$ cat config.mk
export PLATFORM = asap7
export DESIGN_NAME = event_merge_control
export DESIGN_NICKNAME = d
export VERILOG_FILES = /design/src/rtl/event_merge_control.sv
export SDC_FILE = /design/constraint.sdc
export NUM_CORES = 1
export LEC_CHECK = 0
export BUFFER_PORTS_ARGS = -buffer_cell BUFx4_ASAP7_75t_R
export CAP_MARGIN = 15
export CORE_ASPECT_RATIO = 1.5
export CORE_UTILIZATION = 45
export CORNER = TC
export DETAILED_ROUTE_END_ITERATION = 7
export GPL_ROUTABILITY_DRIVEN = 0
export HOLD_SLACK_MARGIN = 5.0
export MAX_ROUTING_LAYER = M5
export PLACE_DENSITY = 0.87
export SLEW_MARGIN = 20
export SYNTH_ARGS = -nofsm -noshare
export SYNTH_HDL_FRONTEND = slang
export SYNTH_SLANG_ARGS = --single-unit
$ cat constraint.sdc
# times in ps, capacitances in fF
create_clock -name CLOCK -period 310 [get_ports CLOCK]
set_input_delay 46.5 -clock CLOCK [delete_from_list [all_inputs] [get_ports CLOCK]]
set_output_delay 46.5 -clock CLOCK [all_outputs]
set_load 5 [all_outputs]
$ cat src/rtl/event_merge_control.sv
// event_merge_control: drains enabled channel FIFOs in order 0..N_CH-1 up to each end-event word,
// then writes one merged end-event word carrying the first channel's tag.
module event_merge_control #(
    parameter int N_CH    = 4,
    parameter int DATA_W  = 21,
    parameter int TIMEOUT = 1023
) (
    input  logic                   CLOCK,
    input  logic                   RESET,
    input  logic [N_CH-1:0]        CH_ENABLE,
    input  logic [N_CH-1:0]        IN_EMPTY,
    input  logic [N_CH*DATA_W-1:0] IN_DATA,
    output logic [N_CH-1:0]        IN_RE,
    input  logic                   OUT_FIFO_FULL,
    output logic                   OUT_FIFO_WE,
    output logic [DATA_W-1:0]      OUT_DATA,
    output logic [2:0]             SEL,
    output logic                   EVENT_DONE,
    output logic                   TAG_ERROR,
    output logic                   TIMEOUT_ERROR,
    input  logic                   CLEAR_ERR
);
    localparam logic [1:0] IDLE = 2'd0, XFER = 2'd1, NEXT = 2'd2, EMIT = 2'd3;
    localparam logic [9:0] TO_LAST = 10'(TIMEOUT - 1);

    logic [1:0]        state;
    logic [N_CH-1:0]   en_mask;
    logic [7:0]        tag;
    logic              tag_valid;
    logic [9:0]        wait_cnt;
    logic [DATA_W-1:0] head;
    logic              head_empty, head_ee, pop, timed_out, tag_mis, has_next;
    logic [2:0]        first_sel, next_sel;

    // descending scan so the last hit is the lowest qualifying channel
    always_comb begin
        head       = '0;
        head_empty = 1'b1;
        first_sel  = '0;
        next_sel   = '0;
        has_next   = 1'b0;
        IN_RE      = '0;
        for (int i = N_CH - 1; i >= 0; i--) begin
            if (SEL == 3'(i)) begin
                head       = IN_DATA[i*DATA_W +: DATA_W];
                head_empty = IN_EMPTY[i];
            end
            if (CH_ENABLE[i]) first_sel = 3'(i);
            if (en_mask[i] && 3'(i) > SEL) begin
                next_sel = 3'(i);
                has_next = 1'b1;
            end
        end
        for (int i = 0; i < N_CH; i++) IN_RE[i] = pop && SEL == 3'(i);
    end

    assign head_ee     = head[DATA_W-1];
    assign pop         = state == XFER && !head_empty && !OUT_FIFO_FULL;
    assign timed_out   = state == XFER && head_empty && wait_cnt == TO_LAST;
    assign tag_mis     = pop && head_ee && tag_valid && head[7:0] != tag;
    assign EVENT_DONE  = state == EMIT && !OUT_FIFO_FULL;
    assign OUT_FIFO_WE = (pop && !head_ee) || EVENT_DONE;
    assign OUT_DATA    = EVENT_DONE ? {1'b1, {(DATA_W-9){1'b0}}, tag} : (OUT_FIFO_WE ? head : '0);

    always_ff @(posedge CLOCK or negedge RESET) begin
        if (!RESET) begin
            state         <= IDLE;
            en_mask       <= '0;
            SEL           <= '0;
            tag           <= '0;
            tag_valid     <= 1'b0;
            wait_cnt      <= '0;
            TAG_ERROR     <= 1'b0;
            TIMEOUT_ERROR <= 1'b0;
        end else begin
            TAG_ERROR     <= tag_mis || (TAG_ERROR && !CLEAR_ERR);
            TIMEOUT_ERROR <= timed_out || (TIMEOUT_ERROR && !CLEAR_ERR);
            case (state)
                IDLE: begin
                    en_mask <= CH_ENABLE;
                    if (|CH_ENABLE) begin
                        SEL       <= first_sel;
                        tag       <= '0;
                        tag_valid <= 1'b0;
                        wait_cnt  <= '0;
                        state     <= XFER;
                    end
                end
                XFER: begin
                    wait_cnt <= pop ? '0 : (head_empty ? wait_cnt + 1'b1 : wait_cnt);
                    if (pop && head_ee && !tag_valid) begin
                        tag       <= head[7:0];
                        tag_valid <= 1'b1;
                    end
                    if ((pop && head_ee) || timed_out) state <= NEXT;
                end
                NEXT: begin
                    wait_cnt <= '0;
                    SEL      <= has_next ? next_sel : SEL;
                    state    <= has_next ? XFER : EMIT;
                end
                default: state <= OUT_FIFO_FULL ? EMIT : IDLE;
            endcase
        end
    end
endmodule

==> results of run 1 <==
layout make-up:
type | instances | share of cell area [%]
multi-input cells | 272 | 44.3
repair buffers | 167 | 29.3
flip-flops and latches | 28 | 16.9
well taps | 86 | 3.99
inverters | 39 | 2.79
tie cells | 29 | 2.02
clock buffers | 4 | 0.766
cell families after synthesis:
family | count (synthesis) | synth area share [%]
XOR/XNOR | 10 | 3.76
buffers and inverters | 69 | 10.7
AO/OA/AOI/OAI | 142 | 35.4
other | 2 | 0.205
AND/OR/NAND/NOR | 119 | 25.1
flip-flops | 28 | 24.9
cells in the mapped netlist (all sizes together) (3+ instances only):
library cell  number  area (sq um)
OR3                8         0.700
AO21              44          3.86
OA21              29          2.96
OA211             28          3.27
AND2              38          3.32
BUF               30          2.83
AOI21              8         0.933
AO32               5         0.583
NOR2              12          1.11
XOR2               4         0.642
XNOR2              6         0.962
INV               39          1.72
DFFASRHQN         28          10.6
OAI21             22          2.57
OR4                6         0.612
OR2               15          1.31
AND3               8         0.700
OAI22              4         0.583
OR5                3         0.350
NAND2             29          2.60
per-layer routing:
layer  wire [microns]  GRT usage, %  part of all wire (%)
M6                  0             -                     0
M4                129          4.43                    11
M7                  0             -                     0
M5                 71          3.63                   6.2
M3                594          22.6                    52
M2                347          18.2                    30
timing repair:
| action | in CTS | in global routing |
|---|---|---|
| hold buffers | 2 | 0 |
| setup buffers | 3 | 3 |
| hold endpoints to repair | 29 | 0 |
| resized for setup | 59 | 2 |
| pin swaps | 10 | 3 |
| cloned | 3 | 0 |
| setup endpoints to repair | 36 | 36 |
worst paths after layout:
| path | start | end | slack [ps] | depth (start not counted) |
|---|---|---|---|---|
| worst max-delay path | SEL[0] | OUT_DATA[0] | -67 | 8 |
| worst min-delay path | RESET | wait_cnt[7] | 13 | 2 |
| worst max register to register | SEL[0] | TAG_ERROR | -24 | 11 |
| worst min register to register | TIMEOUT_ERROR | TIMEOUT_ERROR | 55 | 1 |
| max in group asynchronous | RESET | tag[4] | 274 | 2 |
| min in group CLOCK | CLEAR_ERR | TIMEOUT_ERROR | 17 | 3 |
power by group through the flow:
stage | Clock, mW | Sequential, mW | Combinational [mW]
final | 0.0611 | 0.204 | 0.970
after global routing | 0.0647 | 0.208 | 1.01
after CTS | 0.0620 | 0.204 | 0.955
after detailed placement | 0 | 0.207 | 0.909
after global placement | 0 | 0.205 | 0.899
after floorplan | 0 | 0.197 | 0.744
registers in the layout (all words and copies together), names as in the netlist:
register	cells
TAG_ERROR	1
tag	8
tag_valid	1
en_mask	3
TIMEOUT_ERROR	1
wait_cnt	10
SEL	2
state	2
worst register-to-register path, stage delays in order (launching register included):
cell and delay, ps:
DFFASRHQNx1 63, BUFx3 27, BUFx3 21, BUFx6f 15
BUFx3 19, NAND2x1 10, OA211x2 38, NOR2x2 15
XNOR2x2 36, OR4x1 39, OA31x2 25, AO21x1 23
metrics by stage:
stage	setup WS, ps	utilization (%)	setup TNS (ps)
3_3_place_gp	-7.09	65.2	-71.8
5_1_grt	-75.2	68.6	-1724
2_1_floorplan	0.0708	-	0
6_report	-66.6	68.6	-1471
3_5_place_dp	-11.1	65.2	-140
4_1_cts	-64.8	68.1	-1441
==> flow_summary.toml, run 1 <==
[run_status]
run_status = "finished with violations"
violations = "negative setup slack"

[worst_setup_path]
critPathTopFamily = "compound AO/OA/AOI/OAI gates"
crit_arrival_ps = 330
path_class = "register to output port"
cp_slowest_cell = "DFFASRHQNx1"
required_ps = 264
max_stage_delay_ps = 63
crit_fanout = 6
path_cells = "BUFx3 > NAND2x1 > OA211x2 > OA211x2 > BUFx6f > BUFx6f > AO32x1 > BUFx6f"
cp_common_cell = "BUFx6f"
cp-start-kind = "register"
path_buf_inv = 4
end_kind = "output port"

[sta]
min_period_ps = 377
worst_pin_slew_ps = 104
clock-skew-final_ps = 2.92
slew_violations = 0
fmax_ghz = 2.66
worst_slew_margin_rel_pct = 67.5
fin_crit_sh_pct = 121
hold_viol_final = 0
setup_viol = 26
grt_setup_unrepaired = "true"
setup_ws_ps = -66.6
hold-worst-slack_ps = 13.4

[finish]
fillers = 444
layout_commonest_cell = "BUFx4"
final_area_sq_um = 62.8
multi_input_area_sq_um = 27.8
layoutNonFillerInstCount = 625
diodes = 0
layout_common_cells = "BUFx4, AO21x1, AND2x2, BUFx6f, INVx1"
drive_gt1_share_pct = 56.0
seqCellArea_sq_um = 10.6
area_growth_pct = 47.1
nets = 636

[floorplanning]
die-area_sq_um = 139
ios = 128
rows = 43
start_util_pct = 46.6
die_w_microns = 9.95
design.core.area_sq_um = 91.5
chipHeight_microns = 13.9

[global_routing]
grt_pass1_wl_mm = 1.81
grt_overflow = 0
grt_pass1_vias = 4021
grt_usage_pct = 13.2
grt_max_degree = 29

[routing]
wire_per_inst_microns = 1.83
avgViaCountPerCell = 6.40
drt_iter0_markers = 47
ant_nets = 0
drc = 0
dr_total_vias = 4000
dr.pass1.iters = 4
totalWireLength_mm = 1.14

[logic_synthesis]
syn_avg_cell_area_sq_um = 0.115
syn_area_sq_um = 42.7
async_flop_share_pct = 100
synth-seq-cells = 28
syn_inst = 370
ys.flop_type = "DFFASRHQNx1"
yosysUniqueCellTypes = 31
ys_warn_count = 1
ys_seq_area_share_pct = 24.9

[worst_hold_path]
hold_path.class = "input port to async pin"

[pwr]
combPwrFrac_pct = 78.5
leakage_nw = 59.8
power_mw = 1.24
ir_drop_mv = 5.27
pwr_density_cell_mw_per_mm2 = 19700
netSwitchingPower_uw = 535
swShare_pct = 43.3
seq_power_share_pct = 16.5
internal_power_uw = 700
clkPwrFrac_pct = 4.9

[clock_tree]
path_clk_slew_ps = 29
cts_tree = "done"
clock_sinks = 28
cts_buffer_depth = 2
numCtsBuffers = 3
htree_levels = 1
cts-root-buf = "BUFx4"
clk_latency_ps = 55

[job]
drv_cap = 0

[place]
dp.cells = 611
portBuffers = 126
placed_area_sq_um = 59.7
dp.final_hpwl_microns = 917
(Power assumes the default switching activity.)
==> run 2: changes to the inputs <==
- CAP_MARGIN: 15 -> not set
- CTS_BUF_LIST: not set -> BUFx16f_ASAP7_75t_R
==> flow_summary.toml, run 2 (same netlist as run 1, synthesis figures left out) <==
[finish]
reg_top3 = "wait_cnt: 10 flops, tag: 8 flops, en_mask: 3 flops"
top_register = "wait_cnt"
final_core_util_pct = 68.6
diodes = 0
largest_reg_flops = 10
drive_gt1_share_pct = 55.5
area_growth_pct = 47.2
layout_common_cells = "BUFx4, AO21x1, INVx1, AND2x2, BUFx6f"
final_area_sq_um = 62.8
layout_commonest_cell = "BUFx4"
nets = 632

[worst_setup_path]
path_cells = "BUFx3 > NAND2x1 > OA211x2 > OA211x2 > BUFx6f > BUFx6f > AO32x1 > BUFx6f"
rrSetupSlack_ps = -24
path_class = "register to output port"
reg2reg_depth = 11
required_ps = 264
critPathTopFamily = "compound AO/OA/AOI/OAI gates"
cp-start-kind = "register"
cp_common_cell = "BUFx6f"
end_kind = "output port"
max_stage_delay_ps = 59
crit_arrival_ps = 309
r2r-end = "TAG_ERROR"
cp_slowest_cell = "DFFASRHQNx1"
crit_fanout = 6
r2r-start = "SEL[0]"
path_buf_inv = 4

[sta]
setup_ws_ps = -45.7
slew_violations = 0
worst_slew_margin_rel_pct = 67.0
worst_pin_slew_ps = 106
grt_setup_unrepaired = "true"
fin_crit_sh_pct = 115
setup_viol = 32
hold_viol_final = 0
hold-worst-slack_ps = 22.3
clock-skew-final_ps = 2.22
fmax_ghz = 2.81
min_period_ps = 356

[clock_tree]
path_clk_slew_ps = 12
cts_tree = "done"
cts-root-buf = "BUFx16f"
htree_levels = 1
cts_buffer_depth = 2
clk_latency_ps = 38
clock_sinks = 28
numCtsBuffers = 3

[floorplanning]
design.core.area_sq_um = 91.5
die-area_sq_um = 139
rows = 43
ios = 128
chipHeight_microns = 13.9
start_util_pct = 46.6
die_w_microns = 9.95

[job]
drv_cap = 0

[routing]
m3WireLength_microns = 598
dr_total_vias = 3985
ant_nets = 0
totalWireLength_mm = 1.15
wl_m2_microns = 343
wl_m4_microns = 128
dr.pass1.iters = 4
avgViaCountPerCell = 6.42
drc = 0
wire_per_inst_microns = 1.85
drt_iter0_markers = 64

[global_routing]
grt_pass1_vias = 4008
grt_usage_pct = 13.2
grt_max_degree = 29
grt_overflow = 0
grt_pass1_wl_mm = 1.81

[place]
pre_cts_ws_ps = -11.1
placed_area_sq_um = 59.7
dp.final_hpwl_microns = 917
portBuffers = 126

[pwr]
ir_drop_mv = 5.47
pwr_density_cell_mw_per_mm2 = 20300
leakage_nw = 59.6

[run_status]
run_status = "finished with violations"
violations = "negative setup slack"

[worst_hold_path]
hold_path.class = "input port to async pin"
## run 2: cell types whose count changed in the layout (fill, tap and decap cells not counted)
cell     previous run  this run
BUFx16f             0         3
BUFx4             105       102
BUFx6f             37        34
BUFx2               2         1
BUFx8               1         0
INVx1              36        37
## run 2: area by class of cell
| type | count | area (sq um) |
|---|---|---|
| well taps | 86 | 2.51 |
| clock inverters | 1 | 0.0583 |
| repair buffers | 163 | 17.9 |
| clock buffers | 3 | 0.962 |
| multi-input cells | 272 | 27.8 |
| tie cells | 29 | 1.27 |
| flip-flops and latches | 28 | 10.6 |
| fillers | 447 | 28.7 |
| inverters | 39 | 1.74 |
## run 2: metal layers
layer	up-vias	part of all wire, %	track usage (%)
M7	-	0	-
M6	0	0	-
M5	0	6.7	4.11
M4	76	11	4.49
M3	256	52	22.6
M2	2089	30	18.0
M1	1564	-	-
## run 2: timing repair
item                       CTS  global route
setup buffers                2             1
resized for setup           58             3
setup endpoints to repair   26            46
pin swaps                   13             2
cloned                       2             2
hold buffers                 0             0
## run 2: worst max path at each step
| stage | start | to | slack [ps] | cells after the start |
|---|---|---|---|---|
| floorplan | SEL[0] | OUT_DATA[1] | 0.07 | 7 |
| global placement | SEL[0] | OUT_DATA[9] | -7 | 7 |
| detailed placement | SEL[0] | OUT_DATA[8] | -11 | 7 |
| CTS | SEL[0] | OUT_DATA[0] | -43 | 8 |
| global route | SEL[0] | OUT_DATA[5] | -53 | 8 |
| finish | SEL[0] | OUT_DATA[5] | -46 | 8 |
## run 2: where the power goes
part           internal [mW]  leakage (nW)  switching [mW]
Combinational          0.514          53.5           0.450
Sequential             0.154          4.54          0.0516
Clock                 0.0681          1.59          0.0390
## run 2: metrics by stage
stage | setup TNS, ps | total power, mW | std cells
final | -934 | 1.28 | 621
after global routing | -1189 | 1.32 | 621
after CTS | -913 | 1.27 | 619
after detailed placement | -140 | 1.12 | 611
after global placement | -71.8 | 1.10 | 611
after floorplan | 0 | 0.942 | 397
==> run 3: changes to the inputs <==
- ABC_AREA: not set -> 1
==> flow_summary.toml, run 3 <==
[run_status]
run_status = "finished with violations"
violations = "negative setup slack"

[global_routing]
grt_max_degree = 29
grt_usage_pct = 14.2
grt_pass1_wl_mm = 1.95
grt_overflow = 0
grt_pass1_vias = 3990

[routing]
drt_iter0_markers = 54
topRoutingLayerUsed = "M5"
wire_per_inst_microns = 2.08
ant_nets = 0
wl_m4_microns = 157
drc = 0
dr.pass1.iters = 3
wl_m2_microns = 427
totalWireLength_mm = 1.37
avgViaCountPerCell = 6.33
m3WireLength_microns = 733
dr_total_vias = 4187

[floorplanning]
ios = 128
die_w_microns = 10.0
start_util_pct = 45.9
chipHeight_microns = 14.0
rows = 44
design.core.area_sq_um = 94.9
die-area_sq_um = 141

[place]
dp.final_hpwl_mm = 1.01
pre_cts_ws_ps = -19.6
portBuffers = 126

[clock_tree]
cts_tree = "done"
ctsHoldBuffers = 0
htree_levels = 1
clock_sinks = 28
numCtsBuffers = 3
cts-root-buf = "BUFx16f"
clk_latency_ps = 38
cts_buffer_depth = 2
path_clk_slew_ps = 13

[logic_synthesis]
synthMostInstantiatedCell = "NAND2x1"
ys_warn_count = 1
ys_top_cells_by_count = "NAND2x1, INVx1, NOR2x1"
ys_seq_area_share_pct = 24.4
yosys.area.top_type = "DFFASRHQNx1"
synth_top_area_share_pct = 24.4
ys.flop_type = "DFFASRHQNx1"
synth-seq-cells = 28
synth.area.top_cells = "DFFASRHQNx1, NAND3x1, AO22x1"
syn_inst = 359
async_flop_share_pct = 100
syn_avg_cell_area_sq_um = 0.121
syn_area_sq_um = 43.5
yosysUniqueCellTypes = 30

[sta]
hold_viol_final = 0
grt_setup_unrepaired = "true"
clock-skew-final_ps = 2.40
tns_ps = -1225
worst_pin_slew_ps = 82.0
setup_ws_ps = -51.0
slew_violations = 0
fin_crit_sh_pct = 116
fmax_ghz = 2.77
worst_slew_margin_rel_pct = 74.4
min_period_ps = 361
setup_viol = 34

[pwr]
pwr_density_cell_mw_per_mm2 = 18800
leakage_nw = 66.9
power_mw = 1.30
ir_drop_mv = 6.14

[worst_setup_path]
crit_arrival_ps = 314
crit_fanout = 6
cp-start-kind = "register"
path_class = "register to output port"
end_kind = "output port"
r2r-end = "SEL[1]"
required_ps = 264
rrSetupSlack_ps = -25
reg2reg_depth = 12
r2r-start = "SEL[1]"

[finish]
final_core_util_pct = 73.1
layout_commonest_cell = "BUFx4"
area_growth_pct = 59.5
largest_reg_flops = 10
layout_common_cells = "BUFx4, BUFx3, NAND2x1, INVx1, BUFx6f"
diodes = 0
nets = 670
reg_top3 = "wait_cnt: 10 flops, tag: 8 flops, en_mask: 3 flops"
top_register = "wait_cnt"
drive_gt1_share_pct = 46.4

[job]
drv_cap = 0

[worst_hold_path]
hold_path.class = "input port to async pin"
## run 3: cell types whose count changed after synthesis, sizes merged, moves of 10 or more
cell   delta
AND2     -30
AO21     -31
AO22     +33
BUF      -12
NAND2    +21
NAND3    +28
NOR2     +29
OA21     -10
OA211    -27
OR2      -13
## run 3: cell families (layout without fill, tap and decap cells)
kind of cell	Yosys count	in the layout	synth area share, %
other	2	29	0.201
AOI/OAI and AO/OA	104	104	27.7
and+or+nand+nor	154	155	37.6
DFF	28	28	24.4
xor gates and xnor gates	5	5	1.84
buffers and inverters	66	252	8.24
## run 3: what timing repair did
action | CTS | global route
gates cloned | 2 | 2
pin swaps | 8 | 27
gates resized for setup | 54 | 33
setup buffers | 5 | 21
setup endpoints to repair | 37 | 44
## run 3: per-layer routing
layer	track usage, %	up-vias
M6	-	0
M2	20.8	2241
M1	-	1607
M3	24.8	295
M4	3.49	44
M7	-	-
M5	3.44	0
## run 3: layout make-up
cell class              count  area, sq um
well taps                  88         2.57
fillers                   409         25.5
clock buffers               3        0.962
tie cells                  29         1.27
inverters                  48         2.25
multi-input cells         264         29.8
flip-flops and latches     28         10.6
repair buffers            200         21.9
clock inverters             1       0.0729
## run 3: worst max path at each step
stage	startpoint	endpoint	slack, ps	cells past startpoint
detailed placement	SEL[0]	OUT_DATA[6]	-20	7
CTS	SEL[1]	OUT_DATA[0]	-51	10
global route	SEL[1]	OUT_DATA[0]	-60	10
global placement	SEL[0]	OUT_DATA[2]	-14	7
finish	SEL[1]	OUT_DATA[0]	-51	10
floorplan	SEL[1]	tag[0]	-17	10
## run 3: critical path: stages, from the launching register on
cell	delay, ps
DFFASRHQNx1	68
BUFx6f	28
NOR2x2	15
AOI21x1	13
NAND2x1	16
AOI21x1	18
NAND2x2	23
NOR2x2	20
BUFx6f	24
AO22x2	28
BUFx6f	20
## run 3: metrics by stage
| stage | std cells | instance area, sq um | hold slack, ps |
|---|---|---|---|
| 6_report | 661 | 69.4 | 16.1 |
| 5_1_grt | 661 | 69.4 | 16.1 |
| 4_1_cts | 642 | 66.6 | 19.7 |
| 3_3_place_gp | 631 | 63.6 | 56.7 |
| 2_1_floorplan | 386 | 45.0 | 25.3 |
| 3_5_place_dp | 631 | 63.6 | 58.7 |
## run 3: where the power goes
part | switching, mW | leakage (nW) | internal (mW)
clock | 0.0400 | 1.61 | 0.0685
combinational | 0.538 | 61.0 | 0.483
sequential | 0.0386 | 4.26 | 0.136
total | 0.616 | 66.9 | 0.688
